`src/rtl/vga_timing_out.sv`:
```
// vga_timing_out: VGA raster timing generator and registered colour output stage.
//   The renderer sees hpos/vpos and answers with rgb_in in the same pixel tick.
//   One pixel later, colour and sync appear together on vga_*, hsync/vsync and pmod_out.
// Ports:
//   clk, rst_n    clock and asynchronous active-low reset
//   rgb_in        {r,g,b}, IN_BITS per channel, for the pixel at hpos/vpos
//   hpos, vpos    current pixel column and line
//   pix_tick      one-clock strobe; the raster advances at the end of this clock
//   display_on    hpos/vpos lies inside the visible area
//   frame_start   pix_tick at pixel (0,0)
//   vga_r/g/b     colour reduced to OUT_BITS, blanked outside the visible area
//   hsync, vsync  sync at level SYNC_POL while asserted
//   pmod_out      TinyVGA byte {hs, b0, g0, r0, vs, b1, g1, r1}
// Optional feature: define VGA_DITHER_EN for a 2x2 ordered dither that flips each frame.
module vga_timing_out #(
  parameter int unsigned H_ACTIVE = 640,
  parameter int unsigned H_FP     = 16,
  parameter int unsigned H_SYNC   = 96,
  parameter int unsigned H_BP     = 48,
  parameter int unsigned V_ACTIVE = 480,
  parameter int unsigned V_FP     = 10,
  parameter int unsigned V_SYNC   = 2,
  parameter int unsigned V_BP     = 33,
  parameter int unsigned SYNC_POL = 0,
  parameter int unsigned CLK_DIV  = 1,
  parameter int unsigned IN_BITS  = 4,
  parameter int unsigned OUT_BITS = 2
) (
  input  logic                  clk,
  input  logic                  rst_n,
  input  logic [3*IN_BITS-1:0]  rgb_in,
  output logic [10:0]           hpos,
  output logic [9:0]            vpos,
  output logic                  pix_tick,
  output logic                  display_on,
  output logic                  frame_start,
  output logic [OUT_BITS-1:0]   vga_r,
  output logic [OUT_BITS-1:0]   vga_g,
  output logic [OUT_BITS-1:0]   vga_b,
  output logic                  hsync,
  output logic                  vsync,
  output logic [7:0]            pmod_out
);

  localparam int unsigned H_TOTAL = H_ACTIVE + H_FP + H_SYNC + H_BP;
  localparam int unsigned V_TOTAL = V_ACTIVE + V_FP + V_SYNC + V_BP;
  localparam int unsigned H_SS    = H_ACTIVE + H_FP;
  localparam int unsigned H_SE    = H_SS + H_SYNC;
  localparam int unsigned V_SS    = V_ACTIVE + V_FP;
  localparam int unsigned V_SE    = V_SS + V_SYNC;
  localparam int unsigned DIV_W   = (CLK_DIV > 1) ? $clog2(CLK_DIV) : 1;
  localparam int unsigned D       = IN_BITS - OUT_BITS;
  localparam logic        SP      = 1'(SYNC_POL);

  logic [DIV_W-1:0]    div, div_d;
  logic                tick_d;
  logic [10:0]         hpos_d;
  logic [9:0]          vpos_d;
  logic                display_on_d, frame_start_d;
  logic [IN_BITS-1:0]  r_in, g_in, b_in;
  logic [OUT_BITS-1:0] r_d, g_d, b_d;
  logic                hsync_d, vsync_d;
  logic [7:0]          pmod_d;

`ifdef VGA_DITHER_EN
  localparam int unsigned SW   = IN_BITS + 1;
  localparam int unsigned SH_L = (D >= 2) ? D - 2 : 0;
  localparam int unsigned SH_R = (D >= 2) ? 0 : 2 - D;

  logic       parity, parity_d;
  logic [1:0] bayer;

  // Add the Bayer threshold scaled to the discarded bits, saturate, then truncate.
  function automatic logic [OUT_BITS-1:0] reduce(input logic [IN_BITS-1:0] c,
                                                 input logic [1:0] b);
    logic [SW-1:0] t;
    logic [SW-1:0] sum;
    if (D == 0) return OUT_BITS'(c);
    t   = (SW'(b) << SH_L) >> SH_R;
    sum = SW'(c) + t;
    if (sum[SW-1]) sum = SW'({IN_BITS{1'b1}});
    return OUT_BITS'(sum >> D);
  endfunction
`else
  function automatic logic [OUT_BITS-1:0] reduce(input logic [IN_BITS-1:0] c);
    return OUT_BITS'(c >> D);
  endfunction
`endif

  assign r_in = rgb_in[3*IN_BITS-1 -: IN_BITS];
  assign g_in = rgb_in[2*IN_BITS-1 -: IN_BITS];
  assign b_in = rgb_in[IN_BITS-1:0];

  // Next-state for divider, raster counters and the colour/sync pipeline stage.
  always_comb begin
    div_d  = (div == DIV_W'(CLK_DIV - 1)) ? '0 : div + DIV_W'(1);
    tick_d = (div_d == DIV_W'(CLK_DIV - 1));
    hpos_d = hpos;
    vpos_d = vpos;
`ifdef VGA_DITHER_EN
    parity_d = parity;
    case ({vpos[0] ^ parity, hpos[0]})
      2'd0:    bayer = 2'd0;
      2'd1:    bayer = 2'd2;
      2'd2:    bayer = 2'd3;
      default: bayer = 2'd1;
    endcase
`endif
    if (pix_tick) begin
      if (hpos == 11'(H_TOTAL - 1)) begin
        hpos_d = '0;
        if (vpos == 10'(V_TOTAL - 1)) begin
          vpos_d = '0;
`ifdef VGA_DITHER_EN
          parity_d = ~parity;
`endif
        end else begin
          vpos_d = vpos + 10'd1;
        end
      end else begin
        hpos_d = hpos + 11'd1;
      end
    end
    display_on_d  = (hpos_d < 11'(H_ACTIVE)) && (vpos_d < 10'(V_ACTIVE));
    frame_start_d = tick_d && (hpos_d == '0) && (vpos_d == '0);

    // Colour and sync for the current pixel, presented after this tick.
`ifdef VGA_DITHER_EN
    r_d = display_on ? reduce(r_in, bayer) : '0;
    g_d = display_on ? reduce(g_in, bayer) : '0;
    b_d = display_on ? reduce(b_in, bayer) : '0;
`else
    r_d = display_on ? reduce(r_in) : '0;
    g_d = display_on ? reduce(g_in) : '0;
    b_d = display_on ? reduce(b_in) : '0;
`endif
    hsync_d = ((hpos >= 11'(H_SS)) && (hpos < 11'(H_SE))) ? SP : ~SP;
    vsync_d = ((vpos >= 10'(V_SS)) && (vpos < 10'(V_SE))) ? SP : ~SP;
    pmod_d  = {hsync_d, b_d[0], g_d[0], r_d[0],
               vsync_d, b_d[OUT_BITS-1], g_d[OUT_BITS-1], r_d[OUT_BITS-1]};
  end

  // State and output registers; the output stage only loads on a pixel tick.
  always_ff @(posedge clk or negedge rst_n) begin
    if (!rst_n) begin
      div         <= '0;
      pix_tick    <= 1'b0;
      hpos        <= '0;
      vpos        <= '0;
      display_on  <= 1'b1;
      frame_start <= 1'b0;
      vga_r       <= '0;
      vga_g       <= '0;
      vga_b       <= '0;
      hsync       <= ~SP;
      vsync       <= ~SP;
      pmod_out    <= {~SP, 3'b000, ~SP, 3'b000};
`ifdef VGA_DITHER_EN
      parity      <= 1'b0;
`endif
    end else begin
      div         <= div_d;
      pix_tick    <= tick_d;
      hpos        <= hpos_d;
      vpos        <= vpos_d;
      display_on  <= display_on_d;
      frame_start <= frame_start_d;
`ifdef VGA_DITHER_EN
      parity      <= parity_d;
`endif
      if (pix_tick) begin
        vga_r    <= r_d;
        vga_g    <= g_d;
        vga_b    <= b_d;
        hsync    <= hsync_d;
        vsync    <= vsync_d;
        pmod_out <= pmod_d;
      end
    end
  end

endmodule

```
`config.mk`:
```
export PLATFORM = asap7
export DESIGN_NAME = vga_timing_out
export DESIGN_NICKNAME = d
export VERILOG_FILES = /design/src/rtl/vga_timing_out.sv
export SDC_FILE = /design/constraint.sdc
export NUM_CORES = 1
export LEC_CHECK = 0
export BUFFER_PORTS_ARGS = -buffer_cell BUFx2_ASAP7_75t_R
export CAP_MARGIN = 0
export CORE_MARGIN = 1.2
export CORE_UTILIZATION = 48
export CORNER = BC
export CTS_CLUSTER_DIAMETER = 5
export DETAILED_ROUTE_END_ITERATION = 10
export PLACE_DENSITY = 0.78
export SYNTH_ARGS = -nofsm -noshare
export SYNTH_HDL_FRONTEND = slang
export SYNTH_SLANG_ARGS = --single-unit
```
`constraint.sdc`:
```
# times in ps, capacitances in fF
create_clock -name clk -period 250 [get_ports clk]
set_clock_uncertainty 5 [all_clocks]
set_input_delay 50 -clock clk [delete_from_list [all_inputs] [get_ports clk]]
set_output_delay 50 -clock clk [all_outputs]
set_load 5 [all_outputs]
```
-- Word-level counts from Yosys, hierarchy flattened
Cells that the tools add are included.
- flip-flop bits (word level): 41
- bits of input ports: 14
- output and inout bits: 40
- word-level logic and storage cells: 42
- add/sub/neg operators: 3
- magnitude comparators: 6
- eq/ne operators: 2
- muxes and demuxes: 11
- bitwise logic cells: 1
- reduce and logical (&&, ||, !) cells: 7
- operators with widths (kind ; count):
    two-way mux 10 bit ; 3
    < comparator 11 x 10 -> 1 bit, second input constant ; 2
    two-way mux 11 bit ; 2
    < comparator 10 x 9 -> 1 bit, second input constant ; 2
    adder 11 x 1 -> 11 bit, second input constant ; 1
    == test 11 x 10 -> 1 bit, second input constant ; 1
    >= comparator 11 x 10 -> 1 bit, second input constant ; 1
    logical NOT 11 bit ; 1
    adder 10 x 1 -> 10 bit, second input constant ; 1
    == test 10 bit, second input constant ; 1
    >= comparator 10 x 9 -> 1 bit, second input constant ; 1
    logical NOT 10 bit ; 1
    two-way mux 2 bit ; 3
    logical AND 1 bit ; 5
    two-way mux 1 bit ; 3
    adder 1 bit, second input constant ; 1
    inverter 1 bit ; 1

-- Depth between registers and ports, before layout
Gate-level depths: netlist (run 1).
- depth after elaboration: 6
- gate-level depth with buffers: 8
- gate-level depth less buffers: 7

-- Least setup slack after synthesis (run 1)
OpenSTA, ideal clock, no wires.
- path type: register to register
- start point: register hpos[0]
- end point: register frame_start
- library setup time: 15.0 ps
- arrival time: 244.6 ps
- required time: 230.0 ps
- path slack: -14.6 ps
- stages on the path, launching flop included: 8
- path buffers: 1
- clock period less this slack: 264.6 ps
- cells stage by stage: DFFASRHQNx1 > OR5x1 > BUFx6f > OR5x1 > OR5x1 > XNOR2x1 > NAND2x1 > AND5x2
- word-level cells in the longest chain between the ends: 6
- elaborated cells on any way between the ends: 10
- classes of those cells: add/sub (1); eq/ne (1); mux (4); reduce/logical (4)
- RTL lines (element ; line ; source):
    start, declared ; 32 ; output logic [10:0] hpos,
    start signal, assigned ; 164 ; hpos <= hpos_d;
    adder 11 x 1 -> 11 bit / == test 11 x 10 -> 1 bit (equally long branches) ; 121, 110 ;
    two-way mux 11 bit ; 110 ; if (hpos == 11'(H_TOTAL - 1)) begin
    two-way mux 11 bit ; 109 ; if (pix_tick) begin
    logical NOT 11 bit ; 125 ; frame_start_d = tick_d && (hpos_d == '0) && (vpos_d == '0);
    logical AND 1 bit ; 125 ;
    logical AND 1 bit (*) ; 125 ;
    net frame_start_d ; 59 ; logic display_on_d, frame_start_d;
    end signal, assigned ; 167 ; frame_start <= frame_start_d;
    end, declared ; 36 ; output logic frame_start,
The timed path passes the listed nets; every way through them passes the cells marked *.
A chain may end at the register's enable or synchronous reset.

-- Final worst setup path (run 1)
- start point: register hpos[0]
- end point: register frame_start
- elaborated cells on any way between the ends: 10
- classes of those cells: add/sub (1); eq/ne (1); mux (4); reduce/logical (4)
- RTL lines (element ; line ; source):
    == test 11 x 10 -> 1 bit ; 110 ;
    two-way mux 10 bit ; 110 ;
    two-way mux 10 bit ; 109 ;
    net vpos_d[7] ; 58 ; logic [9:0] vpos_d;
    logical NOT 10 bit ; 125 ;
    logical AND 1 bit ; 125 ;
    net frame_start_d ; 59 ;
The timed path passes the listed nets, and every way through them passes these cells.

==> results of run 1 <==
==> stage by stage <==
| step | power [mW] | worst slack [ps] | TNS (ps) | utilization [%] |
|---|---|---|---|---|
| 4_1_cts | 0.6117 | -0.2039 | -0.2039 | 69.23 |
| 3_5_place_dp | 0.4472 | -6.808 | -6.808 | 66.48 |
| 6_report | 0.6108 | -1.284 | -1.284 | 69.23 |
| 5_1_grt | 0.6281 | -7.530 | -7.530 | 69.23 |
| 2_1_floorplan | 0.3623 | -11.94 | -14.56 | - |
| 3_3_place_gp | 0.4454 | -5.720 | -5.720 | 66.48 |
==> cells in the final DEF, fill, tap and decap left out, types with 6 or more instances in the layout <==
cell,synthesis,final
TIEHIx1,1,33
BUFx2,10,52
DFFASRHQNx1,32,32
OR2x2,7,7
OR5x1,8,7
AND4x1,7,7
XNOR2x2,10,10
NAND2x1,8,8
AND2x2,6,6
AND3x1,8,8
INVx1,41,40
BUFx3,0,32
==> final cells by class <==
class,instances,area share (%)
sequential,32,34.49
multi-input combinational,97,30.56
timing repair buffer,81,18.53
inverter,41,5.141
tap,52,4.312
tie,33,4.104
clock buffer,8,2.861
==> worst max-delay path by stage <==
stage                         from     endpoint  cells after the start  slack (ps)
final                      hpos[0]  frame_start                      8          -1
after global routing      pix_tick  frame_start                      8          -8
after CTS                  hpos[1]  frame_start                      6        -0.2
after detailed placement  pix_tick  frame_start                      8          -7
after global placement    pix_tick  frame_start                      8          -6
after floorplan            hpos[2]  frame_start                      7         -12
==> kinds of logic (layout without fill, tap and decap cells) <==
family	count (synthesis)	after routing	share of synthesized area, %
DFF	32	32	47.54
xor gates and xnor gates	13	13	8.286
buffers and inverters	52	130	10.46
and+or+nand+nor	65	65	25.31
AOI/OAI and AO/OA	19	19	8.229
other	1	33	0.1714
==> flip-flops by register name (all words and copies together) (netlist names) <==
name	flops
vga_r	1
display_on	1
pmod_out	4
hsync	1
frame_start	1
vga_g	1
pix_tick	1
hpos	11
vpos	10
vga_b	1
==> per-layer routing <==
| metal | share of wire (%) | global-route usage (%) | vias to the layer above |
|---|---|---|---|
| M3 | 48 | 14.36 | 126 |
| M2 | 40 | 15.52 | 1031 |
| M7 | 0 | 0 | - |
| M6 | 0 | 0 | 0 |
| M4 | 8.7 | 2.766 | 25 |
| M5 | 3.6 | 2.436 | 0 |
| M1 | - | - | 769 |
==> where the power goes <==
group          internal [mW]  switching, mW  leakage, nW
Clock                 0.0985         0.0661        0.826
Combinational          0.119          0.135         16.2
Sequential             0.174         0.0183         3.51
==> timing repair <==
action / in CTS / in global routing
setup endpoints to repair: 1 / 2
pin swaps: 12 / 1
resized for setup: 3 / 0
setup buffers: 3 / 0
==> impl_metrics.tcl, run 1 <==
set metrics [dict create \
    setup_viol 1 \
    yosysTopAreaCell "DFFASRHQNx1" \
    dieArea_sq_um 93.90 \
    reg2reg_depth 8 \
    cts_buffer_depth 2 \
    ios 54 \
    leakagePower_nw 20.53 \
    whs_ps 16.34 \
    syn_area_sq_um 25.52 \
    end_kind "flop" \
    fillerInstances 295 \
    first_pass_iters 2 \
    worstSetupPathType "reg -> reg" \
    cp_slowest_cell "DFFASRHQNx1" \
    async_flop_share_pct 100.0 \
    critical-path-top-delay-family "simple AND/OR/NAND/NOR gates" \
    ys_ff_latch 32 \
    cts_tree "done" \
    num-nets-final 305 \
    grt_overflow 0 \
    drv_slew 0 \
    synth_commonest_cells "INVx1, DFFASRHQNx1, BUFx2, XNOR2x2" \
    io_buffers 47 \
    synth-seq-area-share_pct 47.54 \
    required_ps 268 \
    cp_max_fo 4 \
    cts_inserted_buffers 5 \
    grt_usage_pct 7.197 \
    fin_crit_ps 251.3 \
    clkTransAtPathRegs_ps 23 \
    regArea_sq_um 12.13 \
    hold_path.class "in -> reg" \
    period_share_pct 100.5 \
    h-tree-depth 2 \
    critPathBufInv 1 \
    cts-hold-fix-buffers 0 \
    wl_per_cell_microns 1.541 \
    outcome "finished with violations" \
    clock-root-buffer "BUFx2" \
    synth_cells 182 \
    synth_most_common_cell "INVx1" \
    r2r_slack_ps -1 \
    yosys_warnings 1 \
    slew_headroom_pct 65.49 \
    wl_m4_microns 46 \
    cpPeakStageDelay_ps 45 \
    hold_viol 0 \
    drive_above_1_share_pct 44.18 \
    place_area_sq_um 33.77 \
    synth.distinct_cells 29 \
    gp_congestion 0.5152 \
    cp_cell_sequence "BUFx3 > OR3x4 > NOR2x2 > AND4x1 > XNOR2x2 > OR5x1 > NOR2x1 > AND5x2" \
    whs_path_depth 2 \
    area_growth_pct 37.83 \
    grt_max_degree 33 \
    regToRegEndpoint "frame_start" \
    cts.sinks 32 \
    failed_checks "setup timing" \
    vias 1951 \
    r2r_start "hpos[0]" \
    synth_top_area_share_pct 47.54 \
    rsz0062_at_grt "true" \
    multi_input_area_sq_um 10.75 \
    layout_setup_ws_ps -1.284 \
    start_kind "flop" \
    min_to "pmod_out[0]" \
    synthTopCellsByArea "DFFASRHQNx1, INVx1, XNOR2x2, OR5x1, BUFx2" \
    detail_route.vias_per_cell 5.672 \
    drtIter0Drc 17 \
    cp.arrival_ps 270 \
    synth_ff_type "DFFASRHQNx1" \
    num_rows 26 \
    vdd_drop_max_uv 5207 \
    m3_length_microns 254 \
    post-route-drc-count 0 \
    finalInstanceArea_sq_um 35.17 \
    routed_wl_microns 530 \
    dpl.hpwl_microns 422.7 \
    max_cap_violations 0 \
    fp.dieH_microns 9.690 \
    power_density_nw_per_um2 17370 \
    core_sq_um 50.80 \
    clk_latency_ps 37 \
    max_freq_ghz 3.980 \
    dieWidth_microns 9.690 \
    wl_m2_microns 210 \
    dp_cells 333 \
    grt_pass1_vias 1872 \
    ant_nets 0 \
    avgSynthCellArea_sq_um 0.1402 \
    worst_slew_pin_slew_ps 110.4 \
    min_from "rgb_in[11]" \
    start_util_pct 50.23 \
    fin_cells 344 \
    grt_pass1_wl_microns 875 \
    antenna_cells 0 \
]
(Power assumes the default switching activity.)
==> inputs of run 2 (changes only) <==
ABC_AREA = 1   (was not set)
CELL_PAD_IN_SITES_DETAIL_PLACEMENT = 1   (was not set)
CELL_PAD_IN_SITES_GLOBAL_PLACEMENT = 1   (was not set)
CORE_UTILIZATION = 39   (was 48)
MAX_ROUTING_LAYER = M5   (was not set)
==> impl_metrics.tcl, run 2 <==
set metrics [dict create \
    dieWidth_microns 11.56 \
    cts_resized 0 \
    largest_reg_flops 11 \
    cp_slowest_cell "DFFASRHQNx1" \
    synth_top_area_share_pct 37.06 \
    tns_ps 0 \
    async_flop_share_pct 100.0 \
    io_buffers 47 \
    reg2reg_depth 9 \
    clk_latency_ps 38 \
    first_pass_iters 3 \
    detail_route.vias_per_cell 5.606 \
    fin_cells 398 \
    layout_setup_ws_ps 8.954 \
    synth_most_common_cell "INVx1" \
    routed_wl_microns 645 \
    finalInstanceArea_sq_um 40.43 \
    required_ps 270 \
    outcome "complete, no violations" \
    end_kind "flop" \
    r2r_slack_ps 9 \
    dp_cells 386 \
    core_sq_um 80.83 \
    min_to "pmod_out[2]" \
    whs_path_depth 2 \
    min_from "rgb_in[3]" \
    hold_viol 0 \
    setup_viol 0 \
    area_growth_pct 23.52 \
    gp_congestion 0.5898 \
    regToRegEndpoint "display_on" \
    cts_buffer_depth 2 \
    grt_max_degree 33 \
    max_freq_ghz 4.149 \
    synth.distinct_cells 32 \
    mostFrequentLayoutCell "BUFx2" \
    syn_area_sq_um 32.73 \
    regMostFlops "hpos" \
    dpl.hpwl_microns 535.8 \
    grt_pass1_wl_microns 1041 \
    synth_cells 246 \
    r2r_start "hpos[0]" \
    cts_inserted_buffers 5 \
    antenna_cells 0 \
    hold_path.class "in -> reg" \
    synth_commonest_cells "INVx1, NOR2x1, DFFASRHQNx1, NAND2x1" \
    cp.arrival_ps 261 \
    grt_usage_pct 7.877 \
    yosys_warnings 1 \
    synth_ff_type "DFFASRHQNx1" \
    ant_nets 0 \
    post-route-drc-count 0 \
    place_ws_ps 6.917 \
    drv_slew 0 \
    cp_cell_sequence "NOR2x2 > NAND2x2 > NOR2x2 > NAND3x2 > XOR2x2 > INVx4 > AND2x4 > AO21x2 > NOR2x2" \
    wl_per_cell_microns 1.621 \
    cts_tree "done" \
    fin_crit_ps 241.0 \
    ys_ff_latch 32 \
    grt_overflow 0 \
    most-common-layout-cells "BUFx2, INVx1, NOR2x1" \
    dieArea_sq_um 133.7 \
    cpPeakStageDelay_ps 61 \
    period_share_pct 96.42 \
    worstSetupPathType "reg -> reg" \
    fillerInstances 583 \
    drtIter0Drc 53 \
    clock-root-buffer "BUFx2" \
    reg_top3 "hpos (11), vpos (10), pmod_out (4)" \
    start_util_pct 40.49 \
    ios 54 \
    place_area_sq_um 39.02 \
    vias 2231 \
    grt_pass1_vias 2149 \
    num-nets-final 345 \
    yosysTopAreaCell "DFFASRHQNx1" \
    cpMostUsedCell "NOR2x2" \
    h-tree-depth 2 \
    power_density_nw_per_um2 17060 \
    leakagePower_nw 20.85 \
    max_cap_violations 0 \
    critical-path-top-delay-family "simple AND/OR/NAND/NOR gates" \
    drive_above_1_share_pct 33.13 \
    slew_headroom_pct 65.67 \
    cp_num_cells 9 \
    clkTransAtPathRegs_ps 24 \
    critPathBufInv 1 \
    cp_max_fo 6 \
    cts.sinks 32 \
    vdd_drop_max_uv 4363 \
    start_kind "flop" \
    num_rows 33 \
    synth-seq-area-share_pct 37.06 \
    worst_slew_pin_slew_ps 109.8 \
    rsz0062_at_grt "false" \
    whs_ps 16.63 \
    synthTopCellsByArea "DFFASRHQNx1, NOR2x1, NAND2x1, INVx1, NAND3x1" \
    fp.dieH_microns 11.56 \
    avgSynthCellArea_sq_um 0.1331 \
]
[run 2: worst max path at each step]
stage	slack, ps	startpoint	endpoint
floorplan	17	hpos[1]	display_on
global placement	10	pix_tick	display_on
detailed placement	7	pix_tick	display_on
CTS	3	pix_tick	display_on
global route	2	hpos[7]	frame_start
finish	9	hpos[0]	display_on
[run 2: layout make-up]
type	instances	area, sq um	area share, %
multi-input combinational	150	16.96	41.94
sequential	32	12.13	30.00
timing repair buffer	61	4.709	11.65
inverter	48	2.260	5.590
tap	66	1.925	4.760
tie	33	1.443	3.570
clock buffer	8	1.006	2.488
[run 2: power breakdown]
group	total [mW]	internal [mW]	switching [mW]
sequential	0.209	0.173	0.0361
clock	0.167	0.0986	0.0685
combinational	0.314	0.122	0.192
[run 2: kinds of logic after synthesis]
logic type,share of synthesized area (%)
buf+inv,11.00
flops,37.06
simple gates,35.41
xor+xnor,3.920
other cells,0.1336
compound gates,12.47
[run 2: metrics by stage]
stage	power, mW	util [%]
2_1_floorplan	0.4575	-
3_3_place_gp	0.5134	48.27
3_5_place_dp	0.5169	48.27
4_1_cts	0.6826	49.51
5_1_grt	0.7162	50.02
6_report	0.6899	50.02
[run 2: what timing repair did]
action | in CTS | in global routing
endpoints found under the setup margin | 0 | 2
setup buffers | 0 | 4
hold buffers | 0 | 0
[run 2: per-layer routing]
layer	vias to the layer above	global-route usage, %	wire [microns]
M6	0	-	0
M7	-	-	0
M3	84	12.16	316
M4	23	1.686	41
M2	1244	13.68	269
M1	880	-	-
M5	0	1.923	18
